## src/rtl/bitmask_spram_packer.sv

```systemverilog
// Packs the thresholded 1-bit pixel stream into 16-bit SPRAM words, double-buffers frames
// across two banks and hands each finished bank to the system-clock reader by toggle.
module bitmask_spram_packer #(
   parameter int PIX_PER_FRAME = 76800,
   parameter int WORD_W        = 16,
   parameter int BANK_WORDS    = 4800,
   parameter int ADDR_W        = 14
) (
   input  logic              cam_pclk,
   input  logic              nreset,
   input  logic              pix_wr_en,
   input  logic [16:0]       pix_wr_addr,
   input  logic              pix_wr_data,
   input  logic              frame_done,
   input  logic              rd_release_toggle,
   output logic              spram_we,
   output logic [ADDR_W-1:0] spram_addr,
   output logic [WORD_W-1:0] spram_wdata,
   output logic [3:0]        spram_maskwren,
   output logic              frame_ready_toggle,
   output logic              ready_bank,
   output logic [7:0]        frame_count,
   output logic [7:0]        drop_count,
   output logic              addr_err
);

   typedef enum logic [1:0] {
      CAPTURE = 2'd0,
      FLUSH   = 2'd1,
      PUBLISH = 2'd2
   } state_t;

   localparam logic [16:0]       PIX_LIMIT  = 17'(PIX_PER_FRAME);
   localparam logic [ADDR_W-1:0] BANK1_BASE = ADDR_W'(BANK_WORDS);

   function automatic logic [WORD_W-1:0] set_pixel(input logic [WORD_W-1:0] word,
                                                   input logic [3:0]        bit_idx,
                                                   input logic              val);
      logic [WORD_W-1:0] result;
      result          = word;
      result[bit_idx] = val;
      return result;
   endfunction

   function automatic logic [ADDR_W-1:0] word_addr(input logic bank, input logic [12:0] idx);
      logic [ADDR_W-1:0] offset;
      offset = ADDR_W'(idx);
      if (bank) begin
         return BANK1_BASE + offset;
      end else begin
         return offset;
      end
   endfunction

   state_t              state_r;
   state_t              state_nxt_s;
   logic [2:0]          sync_r;
   logic                release_edge_s;
   logic                busy_released_s;
   logic                pix_ok_s;
   logic                pix_bad_s;
   logic [12:0]         pix_idx_s;
   logic [3:0]          pix_bit_s;
   logic [WORD_W-1:0]   merge_base_s;

   logic                pending_valid_r;
   logic                pending_valid_nxt_s;
   logic [12:0]         pending_idx_r;
   logic [12:0]         pending_idx_nxt_s;
   logic [WORD_W-1:0]   pending_word_r;
   logic [WORD_W-1:0]   pending_word_nxt_s;
   logic                wr_bank_r;
   logic                wr_bank_nxt_s;
   logic                reader_busy_r;
   logic                reader_busy_nxt_s;

   logic                we_nxt_s;
   logic [ADDR_W-1:0]   waddr_nxt_s;
   logic [WORD_W-1:0]   wdata_nxt_s;
   logic                toggle_nxt_s;
   logic                ready_bank_nxt_s;
   logic [7:0]          frame_count_nxt_s;
   logic [7:0]          drop_count_nxt_s;
   logic                addr_err_nxt_s;

   assign release_edge_s  = sync_r[1] ^ sync_r[2];
   assign busy_released_s = reader_busy_r & ~release_edge_s;
   assign pix_idx_s       = pix_wr_addr[16:4];
   assign pix_bit_s       = pix_wr_addr[3:0];
   assign pix_ok_s        = pix_wr_en & (pix_wr_addr < PIX_LIMIT);
   assign pix_bad_s       = pix_wr_en & (pix_wr_addr >= PIX_LIMIT);
   // Pixels landing in the pending word merge into it; otherwise they start from a zeroed word.
   assign merge_base_s    = (pending_valid_r && (pending_idx_r == pix_idx_s)) ? pending_word_r
                                                                              : {WORD_W{1'b0}};

   // Frame sequencing state register.
   always_ff @(posedge cam_pclk or negedge nreset) begin
      if (!nreset) begin
         state_r <= CAPTURE;
      end else begin
         state_r <= state_nxt_s;
      end
   end

   // Next-state, packing, write emission and bank hand-off decisions.
   always_comb begin
      state_nxt_s         = state_r;
      pending_valid_nxt_s = pending_valid_r;
      pending_idx_nxt_s   = pending_idx_r;
      pending_word_nxt_s  = pending_word_r;
      wr_bank_nxt_s       = wr_bank_r;
      reader_busy_nxt_s   = busy_released_s;
      we_nxt_s            = 1'b0;
      waddr_nxt_s         = {ADDR_W{1'b0}};
      wdata_nxt_s         = {WORD_W{1'b0}};
      toggle_nxt_s        = frame_ready_toggle;
      ready_bank_nxt_s    = ready_bank;
      frame_count_nxt_s   = frame_count;
      drop_count_nxt_s    = drop_count;
      addr_err_nxt_s      = addr_err;

      case (state_r)
         CAPTURE: begin
            if (pix_ok_s) begin
               if (pending_valid_r && (pending_idx_r != pix_idx_s)) begin
                  // Address skip: retire the old word; the new pixel stays pending even at bit 15
                  // because only one write can leave per cycle.
                  we_nxt_s            = 1'b1;
                  waddr_nxt_s         = word_addr(wr_bank_r, pending_idx_r);
                  wdata_nxt_s         = pending_word_r;
                  pending_valid_nxt_s = 1'b1;
                  pending_idx_nxt_s   = pix_idx_s;
                  pending_word_nxt_s  = set_pixel({WORD_W{1'b0}}, pix_bit_s, pix_wr_data);
               end else if (pix_bit_s == 4'd15) begin
                  we_nxt_s            = 1'b1;
                  waddr_nxt_s         = word_addr(wr_bank_r, pix_idx_s);
                  wdata_nxt_s         = set_pixel(merge_base_s, pix_bit_s, pix_wr_data);
                  pending_valid_nxt_s = 1'b0;
                  pending_word_nxt_s  = {WORD_W{1'b0}};
               end else begin
                  pending_valid_nxt_s = 1'b1;
                  pending_idx_nxt_s   = pix_idx_s;
                  pending_word_nxt_s  = set_pixel(merge_base_s, pix_bit_s, pix_wr_data);
               end
            end else if (pix_bad_s) begin
               addr_err_nxt_s = 1'b1;
            end else begin
               addr_err_nxt_s = addr_err;
            end
            if (frame_done) begin
               state_nxt_s = FLUSH;
            end else begin
               state_nxt_s = CAPTURE;
            end
         end
         FLUSH: begin
            if (pending_valid_r) begin
               we_nxt_s            = 1'b1;
               waddr_nxt_s         = word_addr(wr_bank_r, pending_idx_r);
               wdata_nxt_s         = pending_word_r;
               pending_valid_nxt_s = 1'b0;
               pending_word_nxt_s  = {WORD_W{1'b0}};
            end else begin
               we_nxt_s = 1'b0;
            end
            state_nxt_s = PUBLISH;
         end
         PUBLISH: begin
            // A release arriving this same cycle has already been folded into busy_released_s.
            if (!busy_released_s) begin
               ready_bank_nxt_s  = wr_bank_r;
               toggle_nxt_s      = ~frame_ready_toggle;
               reader_busy_nxt_s = 1'b1;
               wr_bank_nxt_s     = ~wr_bank_r;
               frame_count_nxt_s = frame_count + 8'd1;
            end else if (drop_count != 8'hFF) begin
               drop_count_nxt_s = drop_count + 8'd1;
            end else begin
               drop_count_nxt_s = drop_count;
            end
            state_nxt_s = CAPTURE;
         end
         default: begin
            state_nxt_s = CAPTURE;
         end
      endcase
   end

   // Datapath, bank bookkeeping, release synchroniser and registered outputs.
   always_ff @(posedge cam_pclk or negedge nreset) begin
      if (!nreset) begin
         sync_r             <= 3'b000;
         pending_valid_r    <= 1'b0;
         pending_idx_r      <= 13'd0;
         pending_word_r     <= {WORD_W{1'b0}};
         wr_bank_r          <= 1'b0;
         reader_busy_r      <= 1'b0;
         spram_we           <= 1'b0;
         spram_addr         <= {ADDR_W{1'b0}};
         spram_wdata        <= {WORD_W{1'b0}};
         spram_maskwren     <= 4'h0;
         frame_ready_toggle <= 1'b0;
         ready_bank         <= 1'b0;
         frame_count        <= 8'd0;
         drop_count         <= 8'd0;
         addr_err           <= 1'b0;
      end else begin
         sync_r             <= {sync_r[1:0], rd_release_toggle};
         pending_valid_r    <= pending_valid_nxt_s;
         pending_idx_r      <= pending_idx_nxt_s;
         pending_word_r     <= pending_word_nxt_s;
         wr_bank_r          <= wr_bank_nxt_s;
         reader_busy_r      <= reader_busy_nxt_s;
         spram_we           <= we_nxt_s;
         spram_addr         <= waddr_nxt_s;
         spram_wdata        <= wdata_nxt_s;
         spram_maskwren     <= we_nxt_s ? 4'hF : 4'h0;
         frame_ready_toggle <= toggle_nxt_s;
         ready_bank         <= ready_bank_nxt_s;
         frame_count        <= frame_count_nxt_s;
         drop_count         <= drop_count_nxt_s;
         addr_err           <= addr_err_nxt_s;
      end
   end

endmodule
```

## config.mk

```make
export PLATFORM = ihp-sg13g2
export DESIGN_NAME = bitmask_spram_packer
export DESIGN_NICKNAME = d
export VERILOG_FILES = /design/src/rtl/bitmask_spram_packer.sv
export SDC_FILE = /design/constraint.sdc
export NUM_CORES = 1
export LEC_CHECK = 0
export BUFFER_PORTS_ARGS = -buffer_cell sg13g2_buf_2
export CAP_MARGIN = 20
export CORE_UTILIZATION = 50
export DETAILED_ROUTE_END_ITERATION = 10
export PLACE_DENSITY = 0.78
export SYNTH_ARGS = -nofsm -noshare
export SYNTH_HDL_FRONTEND = slang
export SYNTH_SLANG_ARGS = --single-unit
export TNS_END_PERCENT = 30
```

## constraint.sdc

```tcl
create_clock -name cam_pclk -period 1.3 [get_ports cam_pclk]
set_input_delay 0.195 -clock cam_pclk [delete_from_list [all_inputs] [get_ports cam_pclk]]
set_output_delay 0.195 -clock cam_pclk [all_outputs]
set_load 0.02 [all_outputs]
```

## ihp-sg13g2_excerpts/config.mk

```make
# From ihp-sg13g2/config.mk (excerpt)
# The design's config.mk overrides what is set with ?=.
export DONT_USE_CELLS += \
sg13g2_lgcp_1 \
sg13g2_sighold \
sg13g2_slgcp_1 \
sg13g2_dfrbp_2
export CORE_MARGIN ?= 17.5
export PLACE_DENSITY ?= 0.65
export MIN_ROUTING_LAYER    ?= Metal2
export MAX_ROUTING_LAYER    ?= Metal5
```

## ihp-sg13g2_excerpts/tech.lef

```lef
# From ihp-sg13g2/lef/sg13g2_tech.lef (excerpt)
LAYER Metal2
  TYPE ROUTING ;
  DIRECTION VERTICAL ;
  PITCH 0.48 ;
  WIDTH 0.20 ;
END Metal2
LAYER Metal3
  TYPE ROUTING ;
  DIRECTION HORIZONTAL ;
  PITCH 0.42 ;
  WIDTH 0.20 ;
END Metal3
LAYER Metal4
  TYPE ROUTING ;
  DIRECTION VERTICAL ;
  PITCH 0.48 ;
  WIDTH 0.20 ;
END Metal4
LAYER Metal5
  TYPE ROUTING ;
  DIRECTION HORIZONTAL ;
  PITCH 0.42 ;
  WIDTH 0.20 ;
END Metal5
# From ihp-sg13g2/lef/sg13g2_stdcell.lef (excerpt)
SITE CoreSite
  CLASS CORE ;
  SIZE 0.48 BY 3.78 ;
END CoreSite
```

## ihp-sg13g2_excerpts/setRC.tcl

```tcl
# From ihp-sg13g2/setRC.tcl (excerpt)
# Resistance in kohm and capacitance in pF, per um of wire. Final timing uses extracted values instead.
set_layer_rc -layer Metal2 -resistance 2.53519E-03 -capacitance 1.69121E-04
set_layer_rc -layer Metal3 -resistance 1.54329E-03 -capacitance 1.82832E-04
set_layer_rc -layer Metal4 -resistance 6.31424E-04 -capacitance 1.66454E-04
set_layer_rc -layer Metal5 -resistance 6.84051E-04 -capacitance 8.57431E-05
set_wire_rc -signal -resistance 2.07259E-03 -capacitance 1.73072E-04
set_wire_rc -clock -resistance 2.48603E-03 -capacitance 1.44812E-04
```

## ihp-sg13g2_excerpts/cells.lib

```liberty
/* Parts of the Liberty data used for synthesis and timing (excerpt, values as in the source). It
   holds, for a selection of cell families, the type with the most total area after synthesis of run
   1. It also covers part of the worst setup path after layout of run 1. Delay tables are given for
   some arcs of that path. Other cells, attributes and tables are omitted. */
/* ihp-sg13g2/lib/sg13g2_stdcell_typ_1p20V_25C.lib */
library (sg13g2_stdcell_typ_1p20V_25C) {
  delay_model : table_lookup;
  capacitive_load_unit (1,pf);
  leakage_power_unit : "1pW";
  time_unit : "1ns";
  voltage_unit : "1V";
  input_threshold_pct_fall : 50;
  input_threshold_pct_rise : 50;
  nom_temperature : 25;
  nom_voltage : 1.2;
  output_threshold_pct_fall : 50;
  output_threshold_pct_rise : 50;
  slew_lower_threshold_pct_fall : 20;
  slew_lower_threshold_pct_rise : 20;
  slew_upper_threshold_pct_fall : 80;
  slew_upper_threshold_pct_rise : 80;
  operating_conditions (sg13g2_stdcell_typ_1p20V_25C) {
    process : 1;
    temperature : 25;
    voltage : 1.2;
  }
  lu_table_template (TIMING_DELAY_7x7ds1) {
    variable_1 : input_net_transition;
    variable_2 : total_output_net_capacitance;
  }
  cell (sg13g2_buf_2) {
    area : 9.072;
    pin (X) {
      direction : "output";
      function : "A";
      timing () {
        related_pin : "A";
        timing_sense : positive_unate;
        timing_type : combinational;
        cell_fall (TIMING_DELAY_7x7ds1) {
          index_1 ("0.0186, 0.0966, 0.174, 0.3294, 0.6408, 1.263, 2.5074");
          index_2 ("0.001, 0.0468, 0.078, 0.1296, 0.216, 0.36, 0.6");
          values ( \
            "0.0610477, 0.122568, 0.157706, 0.215185, 0.311077, 0.470558, 0.736255", \
            "0.0973287, 0.160149, 0.195372, 0.252816, 0.348678, 0.508213, 0.773823", \
            "0.121182, 0.185907, 0.221283, 0.278717, 0.374545, 0.533945, 0.799671", \
            "0.154834, 0.224317, 0.259635, 0.317004, 0.4127, 0.572011, 0.837483", \
            "0.200369, 0.278554, 0.314848, 0.371552, 0.466412, 0.625818, 0.890958", \
            "0.25536, 0.348347, 0.386094, 0.442896, 0.537948, 0.696205, 0.961124", \
            "0.323575, 0.436744, 0.478766, 0.539276, 0.635419, 0.794093, 1.05872" \
          );
        }
      }
    }
    pin (A) {
      direction : "input";
      capacitance : 0.00261926;
    }
  }
  cell (sg13g2_dfrbpq_1) {
    area : 48.9888;
    cell_leakage_power : 510.516;
    pin (Q) {
      direction : "output";
      function : "IQ";
    }
    pin (CLK) {
      direction : "input";
      capacitance : 0.00276968;
    }
    pin (D) {
      direction : "input";
      capacitance : 0.00141962;
    }
    pin (RESET_B) {
      direction : "input";
      capacitance : 0.00508666;
    }
    ff (IQ,IQN) {
      clear : "RESET_B'";
      clocked_on : "CLK";
      next_state : "D";
    }
  }
  cell (sg13g2_nand4_1) {
    area : 10.8864;
    pin (Y) {
      direction : "output";
      function : "!(A*B*C*D)";
      timing () {
        related_pin : "C";
        timing_sense : negative_unate;
        timing_type : combinational;
        cell_fall (TIMING_DELAY_7x7ds1) {
          index_1 ("0.0186, 0.0966, 0.174, 0.3294, 0.6408, 1.263, 2.5074");
          index_2 ("0.001, 0.0234, 0.039, 0.0648, 0.108, 0.18, 0.3");
          values ( \
            "0.0791897, 0.257114, 0.379621, 0.581898, 0.920276, 1.48483, 2.42468", \
            "0.10484, 0.287102, 0.410026, 0.612881, 0.951772, 1.51633, 2.45636", \
            "0.122763, 0.31317, 0.436788, 0.639716, 0.978718, 1.5433, 2.48382", \
            "0.149237, 0.359991, 0.487556, 0.692292, 1.03187, 1.59691, 2.53813", \
            "0.184844, 0.43981, 0.57861, 0.793643, 1.13878, 1.70466, 2.64554", \
            "0.231357, 0.56474, 0.728882, 0.968928, 1.3381, 1.91894, 2.86522", \
            "0.305536, 0.750595, 0.96008, 1.24848, 1.67121, 2.30329, 3.28792" \
          );
        }
      }
    }
    pin (A) {
      direction : "input";
      capacitance : 0.00287103;
    }
    pin (B) {
      direction : "input";
      capacitance : 0.00301034;
    }
    pin (C) {
      direction : "input";
      capacitance : 0.00302907;
    }
    pin (D) {
      direction : "input";
      capacitance : 0.00299934;
    }
  }
  cell (sg13g2_o21ai_1) {
    area : 9.072;
    cell_leakage_power : 126.64;
    pin (Y) {
      direction : "output";
      function : "!((A1+A2)*B1)";
    }
    pin (A1) {
      direction : "input";
      capacitance : 0.00337155;
    }
    pin (A2) {
      direction : "input";
      capacitance : 0.0033406;
    }
    pin (B1) {
      direction : "input";
      capacitance : 0.00320963;
    }
  }
  cell (sg13g2_xnor2_1) {
    area : 14.5152;
    cell_leakage_power : 194.767;
    pin (Y) {
      direction : "output";
      function : "!(A^B)";
    }
    pin (A) {
      direction : "input";
      capacitance : 0.00562179;
    }
    pin (B) {
      direction : "input";
      capacitance : 0.00508831;
    }
  }
}
```

The excerpt's cells in the synthesized netlist of run 1
{"cell_type": "dfrbpq_1", "n": 87, "total_area_um2": 4262.0}
{"cell_type": "o21ai_1", "n": 51, "total_area_um2": 462.7}
{"cell_type": "xnor2_1", "n": 27, "total_area_um2": 391.9}
{"cell_type": "nand4_1", "n": 11, "total_area_um2": 119.8}
{"cell_type": "buf_2", "n": 3, "total_area_um2": 27.2}
{"cell_type": "types not in the excerpt (28)", "n": 207, "total_area_um2": 2070.2}
{"cell_type": "all cells", "n": 386, "total_area_um2": 7333.8}

Slew, load and delay along the final worst setup path of run 1
Loads are pin plus wire capacitance. Wire resistance can move a delay away from a plain table lookup.
{"block": "layout_launch", "path_type": "register to register", "launch_clk_at_ns": 0.3306}
{"cell_type": "dfrbpq_2", "pins": "CLK -> Q", "edge_in_out": "rise -> rise", "wire_delay_in_ns": 0.0000, "input_slew_ns": 0.0363, "fanout": 2, "load_cap_pF": 0.0106, "cell_delay_ns": 0.1910, "t_out_ns": 0.5216}
{"cell_type": "xnor2_1", "pins": "B -> Y", "edge_in_out": "rise -> rise", "wire_delay_in_ns": 0.0001, "input_slew_ns": 0.0357, "fanout": 1, "load_cap_pF": 0.0066, "cell_delay_ns": 0.0918, "t_out_ns": 0.6135}
{"cell_type": "nand4_1", "pins": "C -> Y", "edge_in_out": "rise -> fall", "wire_delay_in_ns": 0.0001, "input_slew_ns": 0.0837, "fanout": 1, "load_cap_pF": 0.0071, "cell_delay_ns": 0.1503, "t_out_ns": 0.7639}
{"cell_type": "nor4_2", "pins": "C -> Y", "edge_in_out": "fall -> rise", "wire_delay_in_ns": 0.0001, "input_slew_ns": 0.1183, "fanout": 3, "load_cap_pF": 0.0127, "cell_delay_ns": 0.1910, "t_out_ns": 0.9550}
{"cell_type": "nand4_1", "pins": "A -> Y", "edge_in_out": "rise -> fall", "wire_delay_in_ns": 0.0002, "input_slew_ns": 0.1681, "fanout": 1, "load_cap_pF": 0.0075, "cell_delay_ns": 0.1586, "t_out_ns": 1.1137}
{"cell_type": "a21o_2", "pins": "A2 -> X", "edge_in_out": "fall -> fall", "wire_delay_in_ns": 0.0001, "input_slew_ns": 0.1336, "fanout": 4, "load_cap_pF": 0.0259, "cell_delay_ns": 0.2115, "t_out_ns": 1.3254}
{"cell_type": "buf_2", "pins": "A -> X", "edge_in_out": "fall -> fall", "wire_delay_in_ns": 0.0004, "input_slew_ns": 0.0649, "fanout": 4, "load_cap_pF": 0.0184, "cell_delay_ns": 0.1061, "t_out_ns": 1.4319}
{"cell_type": "o21ai_1", "pins": "A1 -> Y", "edge_in_out": "fall -> rise", "wire_delay_in_ns": 0.0002, "input_slew_ns": 0.0410, "fanout": 1, "load_cap_pF": 0.0047, "cell_delay_ns": 0.1008, "t_out_ns": 1.5330}
{"block": "layout_capture", "arrival_ns": 1.5330, "required_time_ns": 1.4960, "path_slack_ns": -0.0370}

==> run_results.csv, run 1 <==
group,metric,value,unit
floorplan,top_level_ports,77,
run,maxCapViolations,0,
timing,slew_violations,0,
timing,rsz0062_at_grt,"true",
timing,min_period,1.34,ns
floorplan,n_tap_cell,0,
place,place_ws,-0.107,ns
setup_path,startpoint_type,"flop",
logic_synthesis,synth_nets,409,
status,status,"finished, violations left",
timing,worst_slack,-0.0370,ns
drt,routed_wl,13500,um
setup_path,crit_chain,"xnor2_1 -> nand4_1 -> nor4_2 -> nand4_1 -> a21o_2 -> buf_2 -> o21ai_1",
drt,via_per_inst,5.85,
setup_path,cpLargestDelayFamily,"simple AND/OR/NAND/NOR gates",
floorplan,start_util,51.9,%
pwr,power.internal,5.81,mW
floorplan,rows,31,
drt,firstDrtPassIters,4,
pwr,switching_share,21.9,%
timing,tightestPinTransition,0.231,ns
place,place_congestion,0.491,
logic_synthesis,synth_ff_type,"dfrbpq_1",
pwr,power_frac_seq,58.6,%
grt,track_usage,7.83,%
clock_tree,h-tree-depth,4,
logic_synthesis,ys_seq_elements,87,
logic_synthesis,syn-cell-area,7330,sq um
floorplan,core_area,14100,sq um
grt,grt_max_degree,17,
place,io_buffers,76,
pwr,power_switching,1.63,mW
layout,drive_gt1_share,24.1,%
floorplan,fp.dieH,156,um
setup_path,required,1.50,ns
logic_synthesis,synth_area_leader_cell,"dfrbpq_1",
floorplan,die_area,24400,sq um
timing,relSlewSlack,90.8,%
grt,antenna_found_initial,0,
drt,routedWlPerCell,24.5,um
layout,area_growth,23.2,%
layout,layout.nets,563,
pwr,power_frac_clock,22.7,%
drt,metal3WireLength,5330,um
logic_synthesis,ys_warn_count,1,
layout,diodes,0,
logic_synthesis,synth_top_area_share,58.1,%
min_path,hold_class,"input pin to flop",
timing,finalSetupViolCount,12,
timing,post-route-period-util,103,%
timing,fmaxAchievable,748,MHz
clock_tree,cts.sinks,87,
setup_path,path_class,"flop to flop",
timing,final_hold_viol_count,0,
layout,final_core_util,64.0,%
pwr,vdd_ir_drop_max,7.62,mV
clock_tree,cts_made_buffers,17,
clock_tree,path_clk_slew,0.04,ns
setup_path,critPathMostFrequentCell,"nand4_1",
place,dpl_cell_area,8480,sq um
logic_synthesis,yosysSeqAreaShare,58.1,%
drt,metal4_length,273,um
setup_path,critical_path_arrival,1.53,ns
place,dpl.hpwl,10600,um
clock_tree,cts_tree,"built",
grt,first_global_vias,3302,
timing,drv_fanout,1,
drt,drt-metal2-wl,7920,um
setup_path,cpPeakStageDelay,0.21,ns
layout,fin_area,9030,sq um
logic_synthesis,avgSynthCellArea,19.0,sq um
timing,worst_clock_skew,0.00454,ns
pwr,p_comb_share,18.7,%
pwr,p_leak,374,nW
floorplan,die_w,156,um
drt,antenna_left,0,
drt,dr_total_vias,3234,
logic_synthesis,ys_types,33,
setup_path,critPathCaptureType,"flop",
clock_tree,clock_latency,0.33,ns
setup_path,cp.buffers_inverters,1,
clock_tree,root_buffer,"buf_4",
grt,grt_pass1_wl,21500,um
setup_path,cp_slowest_cell,"a21o_2",
pwr,power_density,824,nW/um^2
drt,drt-initial-drc-count,176,
clock_tree,clock_path_buffers,2,
logic_synthesis,yosys-top-cells-area,"dfrbpq_1 58%, o21ai_1 6.3%, xnor2_1 5.3%, mux2_1 3.5%, nand3_1 3.5%",
logic_synthesis,syn_inst,386,
drt,drcViolationCount,0,
setup_path,crit_fanout,4,
grt,overflow,0,
status,violations,"fanout limit, setup timing",
[synthesized netlist by cell type, types with 2 or more instances]
cell type,count
nand2b_1,10
xnor2_1,27
nor3_1,18
xor2_1,15
dfrbpq_1,87
a21o_1,4
o21ai_1,51
and4_1,2
nand2_1,26
and3_1,3
nand4_1,11
buf_8,4
a21oi_1,5
buf_2,3
buf_1,10
a21oi_2,4
inv_1,29
nor2_2,2
and2_1,7
or2_1,4
nor2b_1,7
nor2_1,6
nand3_1,28
mux2_1,14
[stage by stage]
step,hold WS (ns),power (mW),cells,TNS [ns]
after detailed placement,0.187,5.76,518,-3.48
after global routing,0.0317,7.76,553,-5.18
after global placement,0.184,5.71,517,-2.44
after floorplan,0.184,5.21,386,-0.165
after CTS,0.00989,7.47,551,0
final,0.0492,7.44,553,-0.179
[power groups by stage]
stage	clock network [mW]	registers (mW)	logic, mW
after global placement	0	4.37	1.34
after CTS	1.73	4.36	1.39
after detailed placement	0	4.39	1.37
after global routing	1.84	4.39	1.53
final	1.69	4.36	1.39
after floorplan	0	4.50	0.715
[sequential cells by signal, indices dropped and copies added (netlist names)]
signal / count
reader_busy_r: 1
addr_err: 1
spram_addr: 14
pending_word_r: 16
drop_count: 8
wr_bank_r: 1
frame_count: 8
pending_valid_r: 1
spram_maskwren: 1
spram_wdata: 16
ready_bank: 1
pending_idx_r: 13
sync_r: 3
frame_ready_toggle: 1
state_r: 2
[cells in the final DEF, fill, tap and decap left out, types with 2 or more instances in the layout]
| master | instances |
|---|---|
| nor3_1 | 18 |
| nor2_1 | 6 |
| buf_4 | 6 |
| buf_1 | 59 |
| or2_1 | 4 |
| dlygate4sd3_1 | 2 |
| mux2_1 | 14 |
| nor2_2 | 2 |
| xor2_1 | 15 |
| a21o_2 | 2 |
| dfrbpq_2 | 5 |
| nand2_1 | 26 |
| inv_1 | 38 |
| a21oi_1 | 5 |
| a21o_1 | 3 |
| nand2b_1 | 9 |
| buf_2 | 88 |
| and2_1 | 7 |
| dfrbpq_1 | 82 |
| nand3_1 | 28 |
| nor2b_1 | 7 |
| a21oi_2 | 4 |
| and4_1 | 2 |
| xnor2_1 | 27 |
| nand4_1 | 11 |
| buf_8 | 21 |
| o21ai_1 | 51 |
| and3_1 | 2 |
[timing repair]
action	4_1_cts	5_1_grt
pin swaps	4	22
hold buffers	1	1
gates cloned	0	0
hold endpoints to repair	1	1
resized for setup	1	8
setup buffers	0	1
endpoints found under the setup margin	11	59
[metal layers]
| layer | vias up | GRT usage, % | share of wire [%] |
|---|---|---|---|
| Metal2 | 1462 | 21.0 | 59 |
| Metal3 | 73 | 11.4 | 39 |
| Metal4 | 2 | 0.0187 | 2.0 |
| Metal1 | 1697 | - | - |
| Metal5 | - | 0 | 0.022 |
[layout make-up]
class,instances,area [sq um]
clock buffer,23,435
clock inverter,9,49.0
fill,706,5090
inverter,29,158
multi-input combinational,252,2710
sequential,87,4270
timing repair buffer,153,1410
[worst reg2reg max path, stage delays in order, from the launching register on]
cell and delay (ns):
dfrbpq_2 0.19, xnor2_1 0.09, nand4_1 0.15, nor4_2 0.19, nand4_1 0.16, a21o_2 0.21, buf_2 0.11, o21ai_1 0.10
[cells by family (layout without fill, tap and decap cells)]
kind of cell | count (synthesis) | after routing | synth area share [%]
multiplexers | 14 | 14 | 3.46
XOR/XNOR | 42 | 42 | 8.31
flip-flops | 87 | 87 | 58.1
AND/OR/NAND/NOR | 129 | 129 | 16.2
buffers and inverters | 47 | 214 | 5.00
AO/OA/AOI/OAI | 67 | 67 | 8.96
[path summary, 6_finish.rpt]
kind                                   from                end  slack (ns)  depth (start not counted)
max in group asynchronous            nreset      drop_count[3]        0.67                          4
min                          pix_wr_addr[9]      spram_addr[5]        0.05                          3
max                        pending_idx_r[8]  pending_word_r[1]       -0.04                          7
min in group asynchronous            nreset   pending_idx_r[1]        0.25                          2
max reg2reg                pending_idx_r[8]  pending_word_r[1]       -0.04                          7
min reg2reg                       sync_r[0]          sync_r[1]        0.20                          0
No activity file was read; power rests on OpenSTA's default activity.
==> run 2, diff against run 1 <==
Settings changed: ABC_AREA set to 1, CORE_UTILIZATION 50 to 51, PLACE_DENSITY 0.78 to 0.79, RECOVER_POWER set to 50.
==> run 2 against run 1 <==
Against the previous run:
- the run ends with fanout limit unresolved
- global-route usage fell by 0.082 points
- final area is 4.0% higher
- clock-buffer cell count fell by 6
- non-clock buffer count shrank 18
- worst hold slack worse by 0.018 ns
- critical path depth increased by 6
- critical endpoint is now pending_idx_r[8]
==> run_results.csv, run 2 <==
group,metric,value,unit
layout,layout.cells.non_filler,650,
layout,final_common_cell,"nand2_1",
logic_synthesis,synthMuxAreaShare,0,%
logic_synthesis,ys_types,29,
place,dp_cells,619,
grt,first_global_vias,3802,
setup_path,reg2reg_from,"pending_idx_r[7]",
setup_path,r2r_end,"pending_idx_r[8]",
setup_path,crit_fanout,8,
floorplan,die_area,25700,sq um
logic_synthesis,synth_common_cells,"121 x nand2_1, 87 x dfrbpq_1, 62 x o21ai_1",
setup_path,reg2regPathDepth,13,
setup_path,required,1.50,ns
pwr,power_frac_clock,22.8,%
logic_synthesis,synth_ff_type,"dfrbpq_1",
drt,via_per_inst,5.59,
timing,drv_fanout,1,
timing,tightestPinTransition,0.258,ns
drt,antenna_left,0,
timing,worst_clock_skew,0.00547,ns
drt,drt-initial-drc-count,240,
pwr,power.internal,5.57,mW
layout,final_cell_mix,"116 x nand2_1, 85 x dfrbpq_1, 65 x buf_1",
logic_synthesis,syn_inst,510,
clock_tree,root_buffer,"buf_4",
logic_synthesis,ys_seq_elements,87,
grt,antenna_found_initial,0,
grt,overflow,0,
logic_synthesis,synth_nets,533,
timing,relSlewSlack,89.7,%
layout,seq_area,4270,sq um
layout,multi_input_comb_area,3150,sq um
logic_synthesis,synth_area_leader_cell,"dfrbpq_1",
setup_path,path_class,"flop to flop",
pwr,power_frac_seq,59.8,%
layout,layout.nets,666,
clock_tree,clock_path_buffers,2,
layout,diodes,0,
status,violations,"fanout limit",
logic_synthesis,synth.most_common_cell,"nand2_1",
drt,dr_total_vias,3636,
pwr,total_power,7.17,mW
timing,finalSetupViolCount,0,
clock_tree,clock_latency,0.34,ns
logic_synthesis,avgSynthCellArea,15.7,sq um
grt,grt_pass1_wl,23400,um
status,status,"finished, violations left",
min_path,whs_endpoint,"state_r[0]",
drt,firstDrtPassIters,4,
logic_synthesis,synthSimpleGateAreaFrac,25.0,%
logic_synthesis,synth_top_area_share,53.1,%
layout,fin_area,9390,sq um
min_path,hold_start,"frame_done",
layout,final_core_util,62.2,%
clock_tree,path_clk_slew,0.04,ns
clock_tree,h-tree-depth,4,
logic_synthesis,yosysSeqAreaShare,53.1,%
pwr,p_leak,411,nW
timing,fmaxAchievable,838,MHz
pwr,power_density,764,nW/um^2
run,maxCapViolations,0,
layout,area_growth,17.0,%
pwr,power_switching,1.60,mW
layout,drive_gt1_share,19.4,%
floorplan,fp.dieH,160,um
setup_path,startpoint_type,"flop",
layout,n_fill_cell,787,
place,place_ws,-0.000418,ns
logic_synthesis,synth-compound-area-share,7.80,%
floorplan,die_w,160,um
setup_path,r2r_setup_slack,0.11,ns
timing,final_hold_viol_count,0,
logic_synthesis,synth_xor_area_share,6.15,%
floorplan,start_util,53.1,%
clock_tree,cts_made_buffers,17,
drt,drcViolationCount,0,
floorplan,rows,32,
floorplan,n_tap_cell,0,
grt,grt_max_degree,17,
logic_synthesis,synth_comb_area_leader,"simple AND/OR/NAND/NOR gates",
place,io_buffers,76,
timing,slew_violations,0,
pwr,p_comb_share,17.4,%
grt,track_usage,7.75,%
logic_synthesis,ys_warn_count,1,
timing,min_period,1.19,ns
floorplan,core_area,15100,sq um
min_path,hold_class,"input pin to flop",
place,dpl_cell_area,8860,sq um
logic_synthesis,yosys-top-cells-area,"dfrbpq_1 53%, nand2_1 11%, o21ai_1 7.0%, xnor2_1 4.9%, nor2_1 3.7%",
drt,routed_wl,14200,um
clock_tree,cts.sinks,87,
layout,reg_top3,"pending_word_r x16, spram_wdata x16, spram_addr x14",
clock_tree,cts_tree,"built",
pwr,vdd_ir_drop_max,17.0,mV
floorplan,top_level_ports,77,
drt,routedWlPerCell,21.8,um
logic_synthesis,syn-cell-area,8020,sq um
place,place_congestion,0.491,
timing,worst_slack,0.107,ns
min_path,whs_path_depth,2,
setup_path,critical_path_arrival,1.39,ns
setup_path,critPathCaptureType,"flop",
pwr,switching_share,22.4,%
place,dpl.hpwl,11100,um
timing,post-route-period-util,91.8,%
## run 2: kinds of logic (layout without fill, tap and decap cells)
kind of cell	count (synthesis)	after routing
buffers and inverters	75	215
XOR/XNOR	34	34
AND/OR/NAND/NOR	245	245
flip-flops	87	87
AO/OA/AOI/OAI	69	69
## run 2: worst max path at each step
| stage | startpoint | endpoint | slack [ns] | cells past startpoint |
|---|---|---|---|---|
| global placement | pix_wr_addr[10] | pending_idx_r[11] | 0.02 | 11 |
| finish | pending_idx_r[7] | pending_idx_r[8] | 0.11 | 13 |
| global route | pending_idx_r[7] | pending_idx_r[8] | -0.02 | 13 |
| CTS | pending_idx_r[7] | pending_idx_r[3] | 0.04 | 13 |
| floorplan | pending_idx_r[6] | pending_idx_r[8] | 0.22 | 12 |
| detailed placement | pix_wr_addr[14] | pending_idx_r[3] | -0.0004 | 12 |
## run 2: power groups by stage
stage / registers [mW] / logic, mW / clock network (mW)
floorplan: 4.41 / 0.726 / 0
global placement: 4.31 / 1.19 / 0
detailed placement: 4.33 / 1.22 / 0
CTS: 4.29 / 1.23 / 1.66
global route: 4.32 / 1.39 / 1.78
finish: 4.29 / 1.25 / 1.64
## run 2: routing by layer
layer   vias to the layer above  wire, um  track usage, %
Metal1                     1939         -               -
Metal5                        -         0               0
Metal4                        0       407           0.193
Metal3                       88      5870            11.4
Metal2                     1609      7930            20.5
## run 2: layout make-up
type,instances,share of cell area (%)
inverter,54,3.50
clock buffer,17,4.17
multi-input combinational,348,33.6
clock inverter,9,0.522
timing repair buffer,135,12.8
sequential,87,45.4
## run 2: critical path, stage by stage, from the launching register on
cell      delay (ns)
dfrbpq_2        0.19
inv_2           0.05
nand2_1         0.05
nand2_2         0.05
nor2_2          0.07
nand2_2         0.05
nor2_2          0.07
nand2_2         0.09
nand2_2         0.06
nand2_2         0.05
nand2_2         0.11
buf_1           0.10
nand2_1         0.06
o21ai_1         0.06
## run 2: repair_timing
action | CTS | global route
hold buffers | 1 | 0
setup buffers | 0 | 4
gates resized for setup | 0 | 18
endpoints found under the hold margin | 1 | 0
setup endpoints to repair | 0 | 33
## run 2: stage by stage
| stage | hold WS, ns | TNS, ns |
|---|---|---|
| 2_1_floorplan | 0.184 | 0 |
| 3_3_place_gp | 0.187 | 0 |
| 3_5_place_dp | 0.187 | -0.000418 |
| 4_1_cts | 0.0210 | 0 |
| 5_1_grt | 0.0119 | -0.0667 |
| 6_report | 0.0311 | 0 |
==> run 3, diff against run 2 <==
Settings changed: CORE_UTILIZATION 51 to 59, HOLD_SLACK_MARGIN set to 0.06, PLACE_DENSITY 0.79 to 0.86.
Clock period 1.3 ns to 1.5 ns, I/O delays scaled along.
==> run 3 against run 2 <==
Against the previous run:
- the flow still finishes with violations (fanout limit)
- clock skew rose by 0.0023 ns
- fmax shrank 12%
- sequential share of layout area up 1.3 points
- die area is 11% lower
- total power shrank 14%
- flip-flop and latch count unchanged
- critical path depth shrank 3
- routed wire length grew 0.76%
- global-route usage increased by 0.94 points
- clock-buffer cell count unchanged
- clock power shrank 14%
- largest cell class unchanged
==> run_results.csv, run 3 (same netlist as run 2, synthesis figures left out) <==
group,metric,value,unit
status,status,"finished, violations left",
status,violations,"fanout limit",
grt,grt_pass1_wl,23300,um
clock_tree,path_clk_slew,0.04,ns
timing,tightestPinTransition,0.230,ns
pwr,p_leak,310,nW
setup_path,crit_cells,10,
drt,drt-initial-drc-count,249,
setup_path,reg2regPathDepth,10,
clock_tree,clock_latency,0.34,ns
floorplan,core_area,13200,sq um
place,dpl.hpwl,11200,um
grt,grt_max_degree,17,
clock_tree,postCtsSetupBuffers,0,
floorplan,start_util,60.9,%
grt,first_global_vias,3624,
setup_path,required,1.69,ns
clock_tree,h-tree-depth,4,
clock_tree,clock_path_buffers,2,
timing,rsz0062_at_grt,"false",
setup_path,path_class,"flop to flop",
setup_path,critical_path_arrival,1.54,ns
setup_path,crit_end,"pending_idx_r[4]",
timing,finalSetupViolCount,0,
drt,drcViolationCount,0,
clock_tree,cts_made_buffers,17,
grt,overflow,0,
clock_tree,cts_tree,"built",
min_path,whs_path_depth,3,
drt,via_per_inst,5.74,
clock_tree,cts.sinks,87,
pwr,power_density,676,nW/um^2
layout,final_cell_mix,"121 x nand2_1, 87 x dfrbpq_1, 62 x o21ai_1",
drt,firstDrtPassIters,4,
timing,final_hold_viol_count,0,
drt,dr_total_vias,3610,
layout,reg_top3,"pending_word_r x16, spram_wdata x16, spram_addr x14",
setup_path,startpoint_type,"flop",
floorplan,die_w,152,um
place,io_buffers,76,
setup_path,cpLargestDelayFamily,"simple AND/OR/NAND/NOR gates",
pwr,vdd_ir_drop_max,6.40,mV
place,place_congestion,0.517,
min_path,hold_class,"input pin to flop",
layout,fin_area,9120,sq um
floorplan,top_level_ports,77,
grt,antenna_found_initial,0,
timing,min_period,1.35,ns
setup_path,cp.buffers_inverters,1,
pwr,total_power,6.17,mW
setup_path,startpoint,"pending_idx_r[6]",
clock_tree,cts-resized-gates,0,
clock_tree,root_buffer,"buf_4",
setup_path,cpPeakStageDelay,0.26,ns
setup_path,crit_chain,"xnor2_1 -> nand2_1 -> nor3_2 -> nand2_2 -> nand2_1 -> nand2_1 -> nand2_2 -> buf_1 -> nand2_1 -> o21ai_1",
drt,routedWlPerCell,22.8,um
layout,n_fill_cell,624,
place,dpl_cell_area,8680,sq um
layout,drive_gt1_share,16.7,%
timing,fmaxAchievable,741,MHz
layout,area_growth,13.6,%
floorplan,n_tap_cell,0,
drt,routed_wl,14300,um
setup_path,r2r_setup_slack,0.15,ns
layout,layout.nets,645,
setup_path,reg2reg_from,"pending_idx_r[6]",
layout,final_common_cell,"nand2_1",
timing,relSlewSlack,90.8,%
grt,track_usage,8.69,%
floorplan,die_area,23000,sq um
setup_path,critPathCaptureType,"flop",
timing,drv_fanout,1,
drt,antenna_left,0,
floorplan,fp.dieH,152,um
timing,slew_violations,0,
timing,hold_slack,0.106,ns
setup_path,r2r_end,"pending_idx_r[4]",
timing,post-route-period-util,89.9,%
setup_path,crit_fanout,8,
setup_path,critPathMostFrequentCell,"nand2_1",
timing,fin_setup_tns,0,ns
setup_path,cp_slowest_cell,"dfrbpq_1",
timing,worst_clock_skew,0.00781,ns
floorplan,rows,30,
layout,diodes,0,
run,maxCapViolations,0,
[run 3: metrics by stage]
stage	worst slack, ns	utilization (%)	instances
6_report	0.151	69.2	629
5_1_grt	0.00436	69.2	629
4_1_cts	0.167	69.5	628
3_5_place_dp	0.0654	65.9	600
3_3_place_gp	0.100	65.9	600
2_1_floorplan	0.414	-	510
[run 3: final cells by class]
type	instances	area [sq um]	share of cell area (%)
inverter	54	323	3.54
timing repair buffer	114	967	10.6
clock inverter	9	49.0	0.537
multi-input combinational	348	3120	34.3
clock buffer	17	392	4.30
sequential	87	4260	46.7
[run 3: metal layers]
metal / routed length, um / up-vias / share of wire, % / GRT usage, %
Metal5: 0 / - / 0 / 0
Metal4: 613 / 0 / 4.3 / 0.118
Metal3: 5860 / 121 / 41 / 12.3
Metal2: 7830 / 1600 / 55 / 23.8
Metal1: - / 1889 / - / -
[run 3: how the worst min path moves through the flow]
stage / endpoint / start / slack, ns
global route: pending_idx_r[2] / pix_wr_addr[6] / 0.07
floorplan: sync_r[1] / sync_r[0] / 0.18
detailed placement: sync_r[1] / sync_r[0] / 0.19
CTS: pending_idx_r[3] / pix_wr_addr[7] / 0.08
finish: pending_idx_r[2] / pix_wr_addr[6] / 0.11
global placement: sync_r[1] / sync_r[0] / 0.19
[run 3: repair_timing]
| action | CTS | global route |
|---|---|---|
| hold buffers | 2 | 1 |
| endpoints found under the setup margin | 0 | 0 |
| hold endpoints to repair | 2 | 1 |
[run 3: where the power goes]
part           internal [mW]  switching [mW]
registers               3.57           0.174
clock network          0.822           0.585
logic                  0.397           0.618
[run 3: tightest hold or removal path: stages]
cell	delay, ns
buf_2	0.06
inv_1	0.04
o21ai_1	0.07
